### config.mk
export PLATFORM = ihp-sg13g2
export DESIGN_NAME = ram_tdp_be
export DESIGN_NICKNAME = d
export VERILOG_FILES = /design/src/rtl/ram_tdp_be.sv
export SDC_FILE = /design/constraint.sdc
export NUM_CORES = 1
export LEC_CHECK = 0
export ABC_AREA = 1
export BUFFER_PORTS_ARGS = -buffer_cell sg13g2_buf_2
export CORE_ASPECT_RATIO = 0.5
export CORE_MARGIN = 25
export CORE_UTILIZATION = 30
export DETAILED_ROUTE_END_ITERATION = 16
export GPL_ROUTABILITY_DRIVEN = 0
export PLACE_DENSITY = 0.55
export SLEW_MARGIN = 10
export SYNTH_ARGS = -nofsm -noshare
export SYNTH_HDL_FRONTEND = slang
export SYNTH_SLANG_ARGS = --single-unit
export TNS_END_PERCENT = 1
### constraint.sdc
create_clock -name clk -period 1.7 [get_ports clk]
set_input_delay 0.34 -clock clk [delete_from_list [all_inputs] [get_ports clk]]
set_output_delay 0.34 -clock clk [all_outputs]
set_load 0.005 [all_outputs]
### src/rtl/ram_tdp_be.sv
// True dual-port RAM with byte-lane writes, 1- or 2-cycle registered reads,
// selectable same-port read-during-write and fixed-priority write collisions.
module ram_tdp_be #(
    parameter int DATA_WIDTH = 32,
    parameter int ADDR_WIDTH = 4,
    parameter int BYTE_WIDTH = 8,
    parameter int RD_LATENCY = 1,
    parameter int RDW_MODE   = 0,
    parameter int COLL_PRI   = 0
) (
    input  logic                               clk,
    input  logic                               rst,
    input  logic                               a_en,
    input  logic                               a_we,
    input  logic [DATA_WIDTH/BYTE_WIDTH-1:0]   a_be,
    input  logic [ADDR_WIDTH-1:0]              a_addr,
    input  logic [DATA_WIDTH-1:0]              a_din,
    output logic [DATA_WIDTH-1:0]              a_dout,
    output logic                               a_dout_vld,
    input  logic                               b_en,
    input  logic                               b_we,
    input  logic [DATA_WIDTH/BYTE_WIDTH-1:0]   b_be,
    input  logic [ADDR_WIDTH-1:0]              b_addr,
    input  logic [DATA_WIDTH-1:0]              b_din,
    output logic [DATA_WIDTH-1:0]              b_dout,
    output logic                               b_dout_vld,
    output logic                               collision,
    output logic                               init_done
);
    localparam int NB    = DATA_WIDTH / BYTE_WIDTH;
    localparam int DEPTH = 2 ** ADDR_WIDTH;

    typedef enum logic {ST_INIT, ST_RUN} state_t;

    state_t                  state_q, state_d;
    logic [ADDR_WIDTH-1:0]   init_cnt_q, init_cnt_d;
    logic                    run;
    logic [DATA_WIDTH-1:0]   mem_q [DEPTH];

    logic                    a_wr, b_wr, same_addr, a_req, b_req;
    logic [NB-1:0]           a_lane, b_lane, overlap, a_eff, b_eff;
    logic [DATA_WIDTH-1:0]   a_old, b_old, a_new, b_new, a_rdata, b_rdata;
    logic [DATA_WIDTH-1:0]   a_s1_q, b_s1_q;
    logic                    a_s1_vld_q, b_s1_vld_q;
    logic                    collision_q;

    always_ff @(posedge clk) begin
        if (rst) begin
            state_q    <= ST_INIT;
            init_cnt_q <= '0;
        end else begin
            state_q    <= state_d;
            init_cnt_q <= init_cnt_d;
        end
    end

    always_comb begin
        state_d    = state_q;
        init_cnt_d = init_cnt_q;
        if (state_q == ST_INIT) begin
            init_cnt_d = init_cnt_q + 1'b1;
            if (init_cnt_q == '1) state_d = ST_RUN;
        end
    end

    always_comb begin
        run       = (state_q == ST_RUN);
        init_done = run;
    end

    // Losing port's overlapping lanes are masked so only the winner writes them.
    always_comb begin
        a_wr      = run & a_en & a_we;
        b_wr      = run & b_en & b_we;
        a_req     = run & a_en;
        b_req     = run & b_en;
        same_addr = (a_addr == b_addr);
        a_lane    = a_be & {NB{a_wr}};
        b_lane    = b_be & {NB{b_wr}};
        overlap   = same_addr ? (a_lane & b_lane) : '0;
        a_eff     = a_lane;
        b_eff     = b_lane;
        if (COLL_PRI == 0) b_eff = b_lane & ~overlap;
        else               a_eff = a_lane & ~overlap;
    end

    always_comb begin
        a_old = mem_q[a_addr];
        b_old = mem_q[b_addr];
        a_new = a_old;
        b_new = b_old;
        for (int unsigned i = 0; i < NB; i++) begin
            if (a_eff[i])
                a_new[i*BYTE_WIDTH +: BYTE_WIDTH] = a_din[i*BYTE_WIDTH +: BYTE_WIDTH];
            else if (same_addr && b_eff[i])
                a_new[i*BYTE_WIDTH +: BYTE_WIDTH] = b_din[i*BYTE_WIDTH +: BYTE_WIDTH];
            if (b_eff[i])
                b_new[i*BYTE_WIDTH +: BYTE_WIDTH] = b_din[i*BYTE_WIDTH +: BYTE_WIDTH];
            else if (same_addr && a_eff[i])
                b_new[i*BYTE_WIDTH +: BYTE_WIDTH] = a_din[i*BYTE_WIDTH +: BYTE_WIDTH];
        end
        a_rdata = (RDW_MODE == 0 && a_we) ? a_new : a_old;
        b_rdata = (RDW_MODE == 0 && b_we) ? b_new : b_old;
    end

    always_ff @(posedge clk) begin
        if (!rst) begin
            if (state_q == ST_INIT) mem_q[init_cnt_q] <= '0;
            for (int unsigned i = 0; i < NB; i++) begin
                if (a_eff[i])
                    mem_q[a_addr][i*BYTE_WIDTH +: BYTE_WIDTH] <= a_din[i*BYTE_WIDTH +: BYTE_WIDTH];
                if (b_eff[i])
                    mem_q[b_addr][i*BYTE_WIDTH +: BYTE_WIDTH] <= b_din[i*BYTE_WIDTH +: BYTE_WIDTH];
            end
        end
    end

    always_ff @(posedge clk) begin
        if (rst) begin
            a_s1_q      <= '0;
            b_s1_q      <= '0;
            a_s1_vld_q  <= 1'b0;
            b_s1_vld_q  <= 1'b0;
            collision_q <= 1'b0;
        end else begin
            a_s1_vld_q  <= a_req;
            b_s1_vld_q  <= b_req;
            collision_q <= |overlap;
            if (a_req) a_s1_q <= a_rdata;
            if (b_req) b_s1_q <= b_rdata;
        end
    end

    assign collision = collision_q;

    if (RD_LATENCY == 2) begin : g_lat2
        logic [DATA_WIDTH-1:0] a_s2_q, b_s2_q;
        logic                  a_s2_vld_q, b_s2_vld_q;

        always_ff @(posedge clk) begin
            if (rst) begin
                a_s2_q     <= '0;
                b_s2_q     <= '0;
                a_s2_vld_q <= 1'b0;
                b_s2_vld_q <= 1'b0;
            end else begin
                a_s2_vld_q <= a_s1_vld_q;
                b_s2_vld_q <= b_s1_vld_q;
                if (a_s1_vld_q) a_s2_q <= a_s1_q;
                if (b_s1_vld_q) b_s2_q <= b_s1_q;
            end
        end

        assign a_dout     = a_s2_q;
        assign a_dout_vld = a_s2_vld_q;
        assign b_dout     = b_s2_q;
        assign b_dout_vld = b_s2_vld_q;
    end else begin : g_lat1
        assign a_dout     = a_s1_q;
        assign a_dout_vld = a_s1_vld_q;
        assign b_dout     = b_s1_q;
        assign b_dout_vld = b_s1_vld_q;
    end
endmodule

# ---- Word-level counts from Yosys, hierarchy flattened
# Memories as Yosys holds them, arrays and structs flattened.
# Cells that the tools add are included.
dict set report word_totals {
  out_inout_bits 68
  mem_bits_ro 0
  memories 1
  register_bits 72
  latch_bits 0
  wordCells 81
  input_bits 86
  ram_bits 512
}
dict set report classes {
  n_reduce_logical 10
  n_addsub 1
  n_mux 51
  shifts 0
  n_bitwise 9
  div_mod_pow 0
  eq_ne 2
  multipliers 0
  n_lt_le_gt_ge 0
}
# memory words width rd rd_ports_with_merged_regs wr line_no
set mem_list {}
lappend mem_list {mem_q 16 32 2 0 2 38} ;# logic [DATA_WIDTH-1:0] mem_q [DEPTH];
# cell n
set op_table {}
lappend op_table {{$mux W8} 16}
lappend op_table {{$mux W32} 3}
lappend op_table {{$reduce_or A32 Y1} 1}
lappend op_table {{$mux W1} 29}
lappend op_table {{$and A4 B4 Y4} 4}
lappend op_table {{$mux W4} 3}
lappend op_table {{$logic_and A1 B1 Y1} 8}
lappend op_table {{$add A4 B1 Y4 const B} 1}
lappend op_table {{$and A1 B1 Y1} 4}
lappend op_table {{$eq A4 B4 Y1} 1}
lappend op_table {{$eq A4 B4 Y1 const B} 1}
lappend op_table {{$not A4 Y4} 1}
lappend op_table {{$reduce_or A4 Y1} 1}

# ---- Longest topological paths before layout
# Gate-level depths: netlist of run 1.
dict set report depth {
  ltp_word 11
  depth_mapped 19
  depth_no_buf 12
}

# ---- Worst setup path before layout of run 1
# No wires, ideal clock.
dict set report synth_path {
  path_kind {input -> register}
  start {input port a_we}
  end {memory mem_q[14][12]}
  stages 18
  arrival_time_ns 1.546
  required_ns 1.582
  path_slack_ns 0.036
  setup_ns 0.118
  path_buffers 7
  path_cell_list {nand3_1 -> buf_8 -> nor3_1 -> nor2_1 -> buf_8 -> nand2_2 -> buf_8 -> nand2_1 -> nand2_2 -> nor2_2 -> buf_8 -> buf_16 -> nand3_1 -> buf_8 -> nand2_2 -> buf_8 -> nand2_2 -> nand2_2}
}
# element line_no
set synth_lines {}
lappend synth_lines {{start: declaration} 14} ;# input logic a_we,
lappend synth_lines {{end: declaration} 38}

==> flow_summary.json, run 1 <==
{
  "outcome": "finished, violations left",
  "violations": "max-fanout violations, negative setup slack",
  "pwr_density_cell_nw_per_um2": 337,
  "initialDrtViolationCount": 2984,
  "skew_ns": 0.0209,
  "min_period_ns": 1.74,
  "relSlewSlack": 0.840,
  "timing.final.crit_share": 1.03,
  "grt_setup_unrepaired": "yes",
  "clockBufferDepth": 3,
  "fin_nets": 7741,
  "wirelength_mm": 245,
  "worstRegToRegCells": 14,
  "grt_remaining_overflow": 0,
  "yosysTopAreaCell": "dfrbpq_1",
  "finalHoldViolations": 0,
  "cts-hold-fix-buffers": 0,
  "die_w_um": 798,
  "grt_antenna_before_repair": 2,
  "routedWlPerCell_um": 31.9,
  "grt_max_degree": 17,
  "dp_hpwl_mm": 201,
  "row_count": 98,
  "maxSlewViolCount": 0,
  "switching_share": 0.183,
  "grt_pass1_wl_mm": 348,
  "synth_top_cell_area_share": 0.341,
  "startpoint": "init_done",
  "layout_common_cells": "1209 x nand2_1, 870 x nand2_2, 787 x o21ai_1, 785 x nand3_1, 584 x tiehi",
  "nWellTaps": 0,
  "vias": 46000,
  "endpoint_kind": "register",
  "final_common_cell": "nand2_1",
  "cts_buffers": 90,
  "synth_area_leaders": "dfrbpq_1 34%, nand2_2 11%, nand2_1 11%",
  "stdcell_area_um2": 101000,
  "cp.required_ns": 1.95,
  "drc": 0,
  "fmax_mhz": 573,
  "cts_max_level": 4,
  "cts_tree": "built",
  "cts.sinks": 584,
  "cts-root-buf": "buf_16",
  "min_path_type": "input pin to register",
  "whs_ns": 0.239,
  "placed_cell_area_um2": 95400,
  "synthCells": 6172,
  "ant_nets": 0,
  "path_clk_slew_ns": 0.03,
  "drv_cap": 0,
  "peakVddDrop_mv": 12.6,
  "ys_seq_area_frac": 0.341,
  "drtPass1Iterations": 6,
  "avgSynthCellArea_um2": 13.6,
  "power_leakage_uw": 11.6,
  "cp-endpoint": "mem_q[6][1]",
  "drv_fanout": 1,
  "start_util": 0.303,
  "crit_type": "register to register",
  "power_frac_seq": 0.551,
  "synth_area_um2": 83900,
  "synth_warnings": 1,
  "r2r_slack_ns": -0.04,
  "core_region_area_um2": 277000,
  "power.internal_uw": 27700,
  "combPwrFrac": 0.068,
  "port_buffers": 153,
  "pwr-share-clk": 0.381,
  "reg2reg_from": "init_done",
  "worstReg2RegEnd": "mem_q[6][1]",
  "power.switching_uw": 6200,
  "start_kind": "register",
  "synth_cell_types": 31,
  "die_h_um": 424,
  "grt_pass1_vias": 44200,
  "timing_worst_slew_pin_value_ns": 0.402,
  "ys_ff_latch": 584,
  "drive_gt1_frac": 0.262,
  "fin_util": 0.364,
  "boundaryPins": 154,
  "path_max_fanout": 5,
  "syn2layout_area_growth_pct": 20.0,
  "vias_per_cell": 6.00,
  "synth_flop_cell": "dfrbpq_1",
  "setup_viol": 51,
  "worstSkewPairLatency_ns": 0.37,
  "postLayoutSetupSlackWorst_ns": -0.0438,
  "arrival_ns": 2.00,
  "grt_usage": 0.0905,
  "die_area_um2": 338000
}
## cell type report
cell class                      count  area, um2
Inverter                          289       1600
Antenna cell                        1       5.44
Timing Repair Buffer             1501      19800
Clock buffer                       97       4400
Fill cell                       18200     176000
Multi-Input combinational cell   4605      42000
Tie cell                          584       4240
Sequential cell                   584      28600
## metrics by stage
stage / total power [uW] / cells / TNS (ns) / setup WS [ns]
6_report: 34000 / 7661 / -0.622 / -0.0438
5_1_grt: 34800 / 7660 / -35.88 / -0.143
4_1_cts: 34000 / 7654 / -1.12 / -0.0423
3_5_place_dp: 21100 / 7537 / -130.28 / -0.380
3_3_place_gp: 21100 / 7530 / -139.56 / -0.337
2_1_floorplan: 20100 / 6755 / 0 / 0.0358
## power by group through the flow
stage,Clock (uW),Combinational [uW],Sequential [uW]
after detailed placement,0,2240,18900
final,13000,2310,18700
after CTS,13100,2260,18700
after global routing,13600,2500,18700
after global placement,0,2240,18900
after floorplan,0,1230,18800
## timing repair
item / 4_1_cts / 5_1_grt
resized for setup: 49 / 52
setup buffers: 20 / 6
pin swaps: 27 / 33
endpoints found under the setup margin: 465 / 516
## worst min path at each step
stage / from / to / cells after the start
after floorplan: mem_q[14][24] / mem_q[14][24] / 2
after global placement: b_dout[15] / b_dout[15] / 2
after detailed placement: b_dout[15] / b_dout[15] / 2
after CTS: b_din[28] / b_dout[28] / 3
after global routing: a_din[24] / b_dout[24] / 3
final: a_din[16] / b_dout[16] / 3
## flip-flops by register name, summed over array words and instances, names as in the netlist
register / count
mem_q: 512
a_dout: 32
b_dout: 32
init_cnt_q: 4
a_dout_vld: 1
b_dout_vld: 1
collision: 1
init_done: 1
## worst max-delay path, stage by stage, from the launching register on
cell	delay, ns
dfrbpq_2	0.21
nand3_1	0.09
buf_2	0.12
buf_1	0.09
nor2_1	0.10
buf_2	0.14
inv_1	0.05
a21oi_2	0.11
buf_8	0.13
buf_2	0.10
nand3_1	0.17
nand2_2	0.15
buf_8	0.12
nand2_2	0.04
nand2_2	0.03
## synth_stat cells, drive strengths merged, types with 4 or more instances
| cell | count |
|---|---|
| nand3 | 785 |
| and2 | 5 |
| a221oi | 10 |
| xnor2 | 4 |
| o21ai | 787 |
| nand2 | 2079 |
| nor4 | 13 |
| nand2b | 24 |
| dfrbpq | 584 |
| nor3 | 16 |
| a22oi | 297 |
| inv | 289 |
| buf | 693 |
| nand3b | 5 |
| a21o | 26 |
| nor2 | 119 |
| nor2b | 5 |
| a21oi | 424 |
## cells by family (layout without fill, tap and decap cells)
family                    after synthesis  in the layout  share of synthesized area
and+or+nand+nor                      3057           3057                      0.322
DFF                                   584            584                      0.341
other                                   1            585                  0.0000865
buffers and inverters                 982           1887                      0.161
xor gates and xnor gates                4              4                   0.000692
AOI/OAI and AO/OA                    1544           1544                      0.175
## layer usage
| layer | track usage | up-vias | wire length, um |
|---|---|---|---|
| Metal4 | 0.00488 | 36 | 14100 |
| Metal5 | 0 | - | 238 |
| Metal2 | 0.210 | 21000 | 118000 |
| Metal3 | 0.153 | 1567 | 112000 |
| Metal1 | - | 23400 | - |
Power figures use the tool's default switching activity.
==> run 2: changes to the inputs <==
--- a/config.mk
+++ b/config.mk
@@ -8,7 +8,6 @@
 export ABC_AREA = 1
 export BUFFER_PORTS_ARGS = -buffer_cell sg13g2_buf_2
 export CORE_ASPECT_RATIO = 0.5
-export CORE_MARGIN = 25
 export CORE_UTILIZATION = 30
 export DETAILED_ROUTE_END_ITERATION = 16
 export GPL_ROUTABILITY_DRIVEN = 0
==> flow_summary.json, run 2 (synthesized netlist as in run 1, its figures left out) <==
{
  "nWellTaps": 0,
  "path_cells": "buf_2 > nand4_1 > buf_4 > nor2_2 > nor2_2 > nand2_2 > buf_2 > nand2_1 > nand2_2 > nor2_2 > buf_2 > buf_8 > nand3_1 > nand2_2 > nand2_2 > nand2_2",
  "peakVddDrop_mv": 15.4,
  "power_leakage_uw": 11.6,
  "hold_start": "a_din[26]",
  "wl_metal4_mm": 14.9,
  "violations": "max-fanout violations, negative setup slack",
  "routedWlPerCell_um": 31.9,
  "combPwrFrac": 0.069,
  "cts_tree": "built",
  "reg2reg_from": "init_done",
  "power.switching_uw": 6240,
  "route.metal3.wl_mm": 114,
  "worst_path_most_repeated_cell": "nand2_2",
  "crit_cells": 16,
  "r2r_slack_ns": -0.08,
  "fin_util": 0.363,
  "grt_pass1_wl_mm": 350,
  "grt_remaining_overflow": 0,
  "drive_gt1_frac": 0.257,
  "arrival_ns": 2.02,
  "cts_max_level": 4,
  "path_clk_slew_ns": 0.03,
  "cts.sinks": 584,
  "cp_slowest_cell": "dfrbpq_2",
  "drc": 0,
  "grt_setup_unrepaired": "yes",
  "initialDrtViolationCount": 3392,
  "drtPass1Iterations": 7,
  "postLayoutSetupSlackWorst_ns": -0.0781,
  "top_register": "mem_q",
  "switching_share": 0.183,
  "die_area_um2": 320000,
  "cts-root-buf": "buf_16",
  "whs_ns": 0.229,
  "row_count": 98,
  "finalHoldViolations": 0,
  "path_max_fanout": 8,
  "cts-hold-fix-buffers": 0,
  "outcome": "finished, violations left",
  "cp.required_ns": 1.94,
  "relSlewSlack": 0.849,
  "min_path_type": "input pin to register",
  "grt_max_degree": 17,
  "largest_reg_flops": 512,
  "worstSkewPairLatency_ns": 0.37,
  "cp-endpoint": "mem_q[3][7]",
  "timing_worst_slew_pin_value_ns": 0.380,
  "place_ws_ns": -0.486,
  "grt_usage": 0.0960,
  "fmax_mhz": 562,
  "vias_per_cell": 6.03,
  "maxSlewViolCount": 0,
  "syn2layout_area_growth_pct": 19.7,
  "grt_pass1_vias": 44500,
  "final_common_cell": "nand2_1",
  "clockBufferDepth": 3,
  "min_period_ns": 1.78,
  "grt_antenna_before_repair": 1,
  "wirelength_mm": 245,
  "max_stage_delay_ns": 0.20,
  "start_util": 0.303,
  "startpoint": "init_done",
  "fin_nets": 7750,
  "placed_cells": 7539,
  "vias": 46300,
  "pwr-share-clk": 0.382,
  "endpoint_kind": "register",
  "core_region_area_um2": 277000,
  "layout_common_cells": "1215 x nand2_1, 864 x nand2_2, 787 x o21ai_1, 785 x nand3_1, 584 x tiehi",
  "drv_fanout": 1,
  "setup_viol": 138,
  "power_frac_seq": 0.550,
  "power.internal_uw": 27800,
  "final_cells": 7670,
  "cts_buffers": 90,
  "worstRegToRegCells": 16,
  "dp_hpwl_mm": 201,
  "n_fill_cell": 18100,
  "die_h_um": 409,
  "drv_cap": 0,
  "timing.final.crit_share": 1.05,
  "worstReg2RegEnd": "mem_q[3][7]",
  "start_kind": "register",
  "wl_metal2_mm": 115,
  "critPathBufInv": 5,
  "skew_ns": 0.0182,
  "pwr_density_cell_nw_per_um2": 339,
  "boundaryPins": 154,
  "crit_type": "register to register",
  "port_buffers": 153,
  "die_w_um": 783,
  "cp_top_family": "simple AND/OR/NAND/NOR gates",
  "ant_nets": 0
}
-- run 2: changes by cell type in the layout (fill, tap and decap cells not counted) --
cell	delta
nor2_1	+22
buf_8	-11
a21oi_2	-2
nand2_1	+6
buf_4	+47
buf_16	-7
buf_2	-35
nor2_2	-22
buf_1	+15
nand2_2	-6
a21oi_1	+2
-- run 2: stage by stage --
stage	power [uW]	TNS, ns	instance area [um2]
2_1_floorplan	20100	0	88100
3_3_place_gp	21100	-132.52	95000
3_5_place_dp	21100	-138.34	95100
4_1_cts	34000	-1.81	99900
5_1_grt	34800	-48.91	100000
6_report	34000	-3.34	100000
-- run 2: metal layers --
metal / up-vias / part of all wire / global-route usage
Metal1: 23400 / - / -
Metal2: 21000 / 0.47 / 0.219
Metal3: 1764 / 0.46 / 0.164
Metal4: 53 / 0.061 / 0.00421
Metal5: - / 0.0045 / 0.000851
-- run 2: worst reg2reg max path: cells and delay by family, from the launching register on --
kind                   cells  stage delay (ns)
buffers and inverters      5             0.51
AND/OR/NAND/NOR           11             0.94
flip-flops                 1             0.20
-- run 2: how the worst min path moves through the flow --
stage	to	slack (ns)	cells after the start
2_1_floorplan	mem_q[14][24]	0.28	2
3_3_place_gp	b_dout[15]	0.29	2
3_5_place_dp	b_dout[15]	0.30	2
4_1_cts	b_dout[15]	0.15	3
5_1_grt	b_dout[26]	0.12	3
6_report	b_dout[26]	0.23	3
-- run 2: layout make-up --
cell class,count,area (um2),share of cell area
Tie cell,584,4240,0.0422
Timing Repair Buffer,1510,19700,0.196
Antenna cell,1,5.44,0.0000542
Sequential cell,584,28600,0.285
Inverter,289,1600,0.0159
Clock buffer,97,4400,0.0438
Multi-Input combinational cell,4605,41900,0.417
-- run 2: power by group through the flow --
stage                     sequential [uW]  clock (uW)  combinational, uW
after floorplan                     18800           0               1230
after global placement              18900           0               2250
after detailed placement            18900           0               2250
after CTS                           18700       13000               2270
after global routing                18700       13600               2530
final                               18700       13000               2340
-- run 2: timing repair --
item | 4_1_cts | 5_1_grt
resized for setup | 21 | 49
setup buffers | 17 | 19
pin swaps | 19 | 34
setup endpoints to repair | 508 | 522
==> run 3: changes to the inputs <==
--- a/config.mk
+++ b/config.mk
@@ -12,6 +12,7 @@
 export DETAILED_ROUTE_END_ITERATION = 16
 export GPL_ROUTABILITY_DRIVEN = 0
 export PLACE_DENSITY = 0.55
+export SETUP_SLACK_MARGIN = 0.3
 export SLEW_MARGIN = 10
 export SYNTH_ARGS = -nofsm -noshare
 export SYNTH_HDL_FRONTEND = slang
==> flow_summary.json, run 3 (synthesized netlist as in run 1, its figures left out) <==
{
  "path_max_fanout": 8,
  "start_util": 0.303,
  "setup_viol": 235,
  "grt_remaining_overflow": 0,
  "peakVddDrop_mv": 13.8,
  "vias_per_cell": 6.04,
  "placed_cell_area_um2": 94400,
  "place_ws_ns": -0.497,
  "stdcell_area_um2": 99400,
  "worstRegToRegCells": 14,
  "combPwrFrac": 0.069,
  "path_clk_slew_ns": 0.03,
  "reg2reg_from": "init_done",
  "cp.required_ns": 1.94,
  "final_common_cell": "nand2_1",
  "layout_common_cells": "1208 x nand2_1, 871 x nand2_2, 787 x o21ai_1, 785 x nand3_1, 584 x tiehi",
  "min_period_ns": 1.78,
  "power.switching_uw": 6200,
  "fin_nets": 7710,
  "multi_input_comb_area_um2": 41900,
  "metal4_usage": 0.00345,
  "whs_ns": 0.249,
  "grt_antenna_before_repair": 1,
  "cts-hold-fix-buffers": 0,
  "wl_metal2_mm": 116,
  "skew_ns": 0.00905,
  "wirelength_mm": 246,
  "fmax_mhz": 563,
  "drive_gt1_frac": 0.254,
  "endpoint_kind": "register",
  "routedWlPerCell_um": 32.2,
  "arrival_ns": 2.02,
  "violations": "max-fanout violations, negative setup slack",
  "nWellTaps": 0,
  "dp_hpwl_mm": 202,
  "cts_max_level": 4,
  "route.metal3.wl_mm": 115,
  "die_h_um": 409,
  "r2r_slack_ns": -0.08,
  "cts-root-buf": "buf_16",
  "metal2_usage": 0.219,
  "drc": 0,
  "core_region_area_um2": 277000,
  "cts.sinks": 584,
  "total_power_uw": 34000,
  "cts_tree": "built",
  "largest_reg_flops": 512,
  "seq_area_um2": 28600,
  "worstSkewPairLatency_ns": 0.36,
  "final_cells": 7630,
  "die_area_um2": 320000,
  "pwr-share-clk": 0.381,
  "grt_usage": 0.0962,
  "holdPathStages": 3,
  "relSlewSlack": 0.826,
  "row_count": 98,
  "top_register": "mem_q",
  "drv_fanout": 1,
  "wl_metal4_mm": 14.0,
  "grt_setup_unrepaired": "yes",
  "drv_cap": 0,
  "power_frac_seq": 0.550,
  "grt_pass1_vias": 44100,
  "cp-endpoint": "mem_q[3][3]",
  "timing_worst_slew_pin_value_ns": 0.437,
  "power.internal_uw": 27800,
  "clockBufferDepth": 3,
  "start_kind": "register",
  "boundaryPins": 154,
  "cts_buffers": 90,
  "startpoint": "init_done",
  "crit_type": "register to register",
  "initialDrtViolationCount": 2950,
  "switching_share": 0.182,
  "n_fill_cell": 18200,
  "timing.final.crit_share": 1.05,
  "port_buffers": 153,
  "grt_busiest_layer": "Metal2",
  "grt_pass1_wl_mm": 350,
  "worstReg2RegEnd": "mem_q[3][3]",
  "syn2layout_area_growth_pct": 18.5,
  "min_path_type": "input pin to register",
  "vias": 46100,
  "power_leakage_uw": 11.7,
  "finalHoldViolations": 0,
  "outcome": "finished, violations left",
  "maxSlewViolCount": 0,
  "drtPass1Iterations": 5,
  "ant_nets": 0,
  "postLayoutSetupSlackWorst_ns": -0.0772,
  "placed_cells": 7506,
  "grt.metal3_usage": 0.166,
  "grt_max_degree": 17,
  "pwr_density_cell_nw_per_um2": 342,
  "die_w_um": 783
}
-- run 3: power by group through the flow --
| stage | logic [uW] | registers, uW | clock network (uW) |
|---|---|---|---|
| floorplan | 1230 | 18800 | 0 |
| global placement | 2270 | 18900 | 0 |
| detailed placement | 2270 | 18900 | 0 |
| CTS | 2280 | 18700 | 13000 |
| global route | 2530 | 18700 | 13600 |
| finish | 2350 | 18700 | 12900 |
-- run 3: routing by layer --
layer   part of all wire  vias up
Metal1                 -    23300
Metal2              0.47    21100
Metal3              0.47     1628
Metal4             0.057       30
Metal5            0.0014        -
-- run 3: metrics by stage --
stage               TNS [ns]  utilization
floorplan                  0            -
global placement     -113.31        0.341
detailed placement   -117.38        0.341
CTS                    -7.46        0.357
global route          -60.71        0.359
finish                 -5.33        0.359
-- run 3: cell type report --
type,count,area share
Timing Repair Buffer,1470,0.188
Tie cell,584,0.0426
Inverter,289,0.0161
Antenna cell,1,0.0000548
Clock buffer,97,0.0443
Sequential cell,584,0.288
Multi-Input combinational cell,4605,0.421
-- run 3: what timing repair did --
| action | 4_1_cts | 5_1_grt |
|---|---|---|
| pin swaps | 10 | 31 |
| resized for setup | 2 | 47 |
| endpoints found under the setup margin | 577 | 577 |
| setup buffers | 11 | 15 |
-- run 3: worst min path at each step --
stage | from | slack, ns | to
floorplan | mem_q[14][24] | 0.28 | mem_q[14][24]
global placement | b_dout[15] | 0.29 | b_dout[15]
CTS | a_en | 0.16 | a_dout_vld
finish | a_din[22] | 0.25 | b_dout[22]
global route | a_din[4] | 0.16 | b_dout[4]
detailed placement | b_dout[15] | 0.29 | b_dout[15]
-- run 3: worst max-delay path, stage by stage (launching register included) --
cell	delay, ns
dfrbpq_2	0.21
nand3_1	0.11
buf_8	0.11
nor3_2	0.08
nor2_2	0.10
nand2_2	0.06
buf_1	0.12
inv_4	0.10
buf_4	0.12
nor2_1	0.17
buf_4	0.21
nand2_1	0.07
o21ai_1	0.06
nand2_2	0.08
nand2_2	0.03
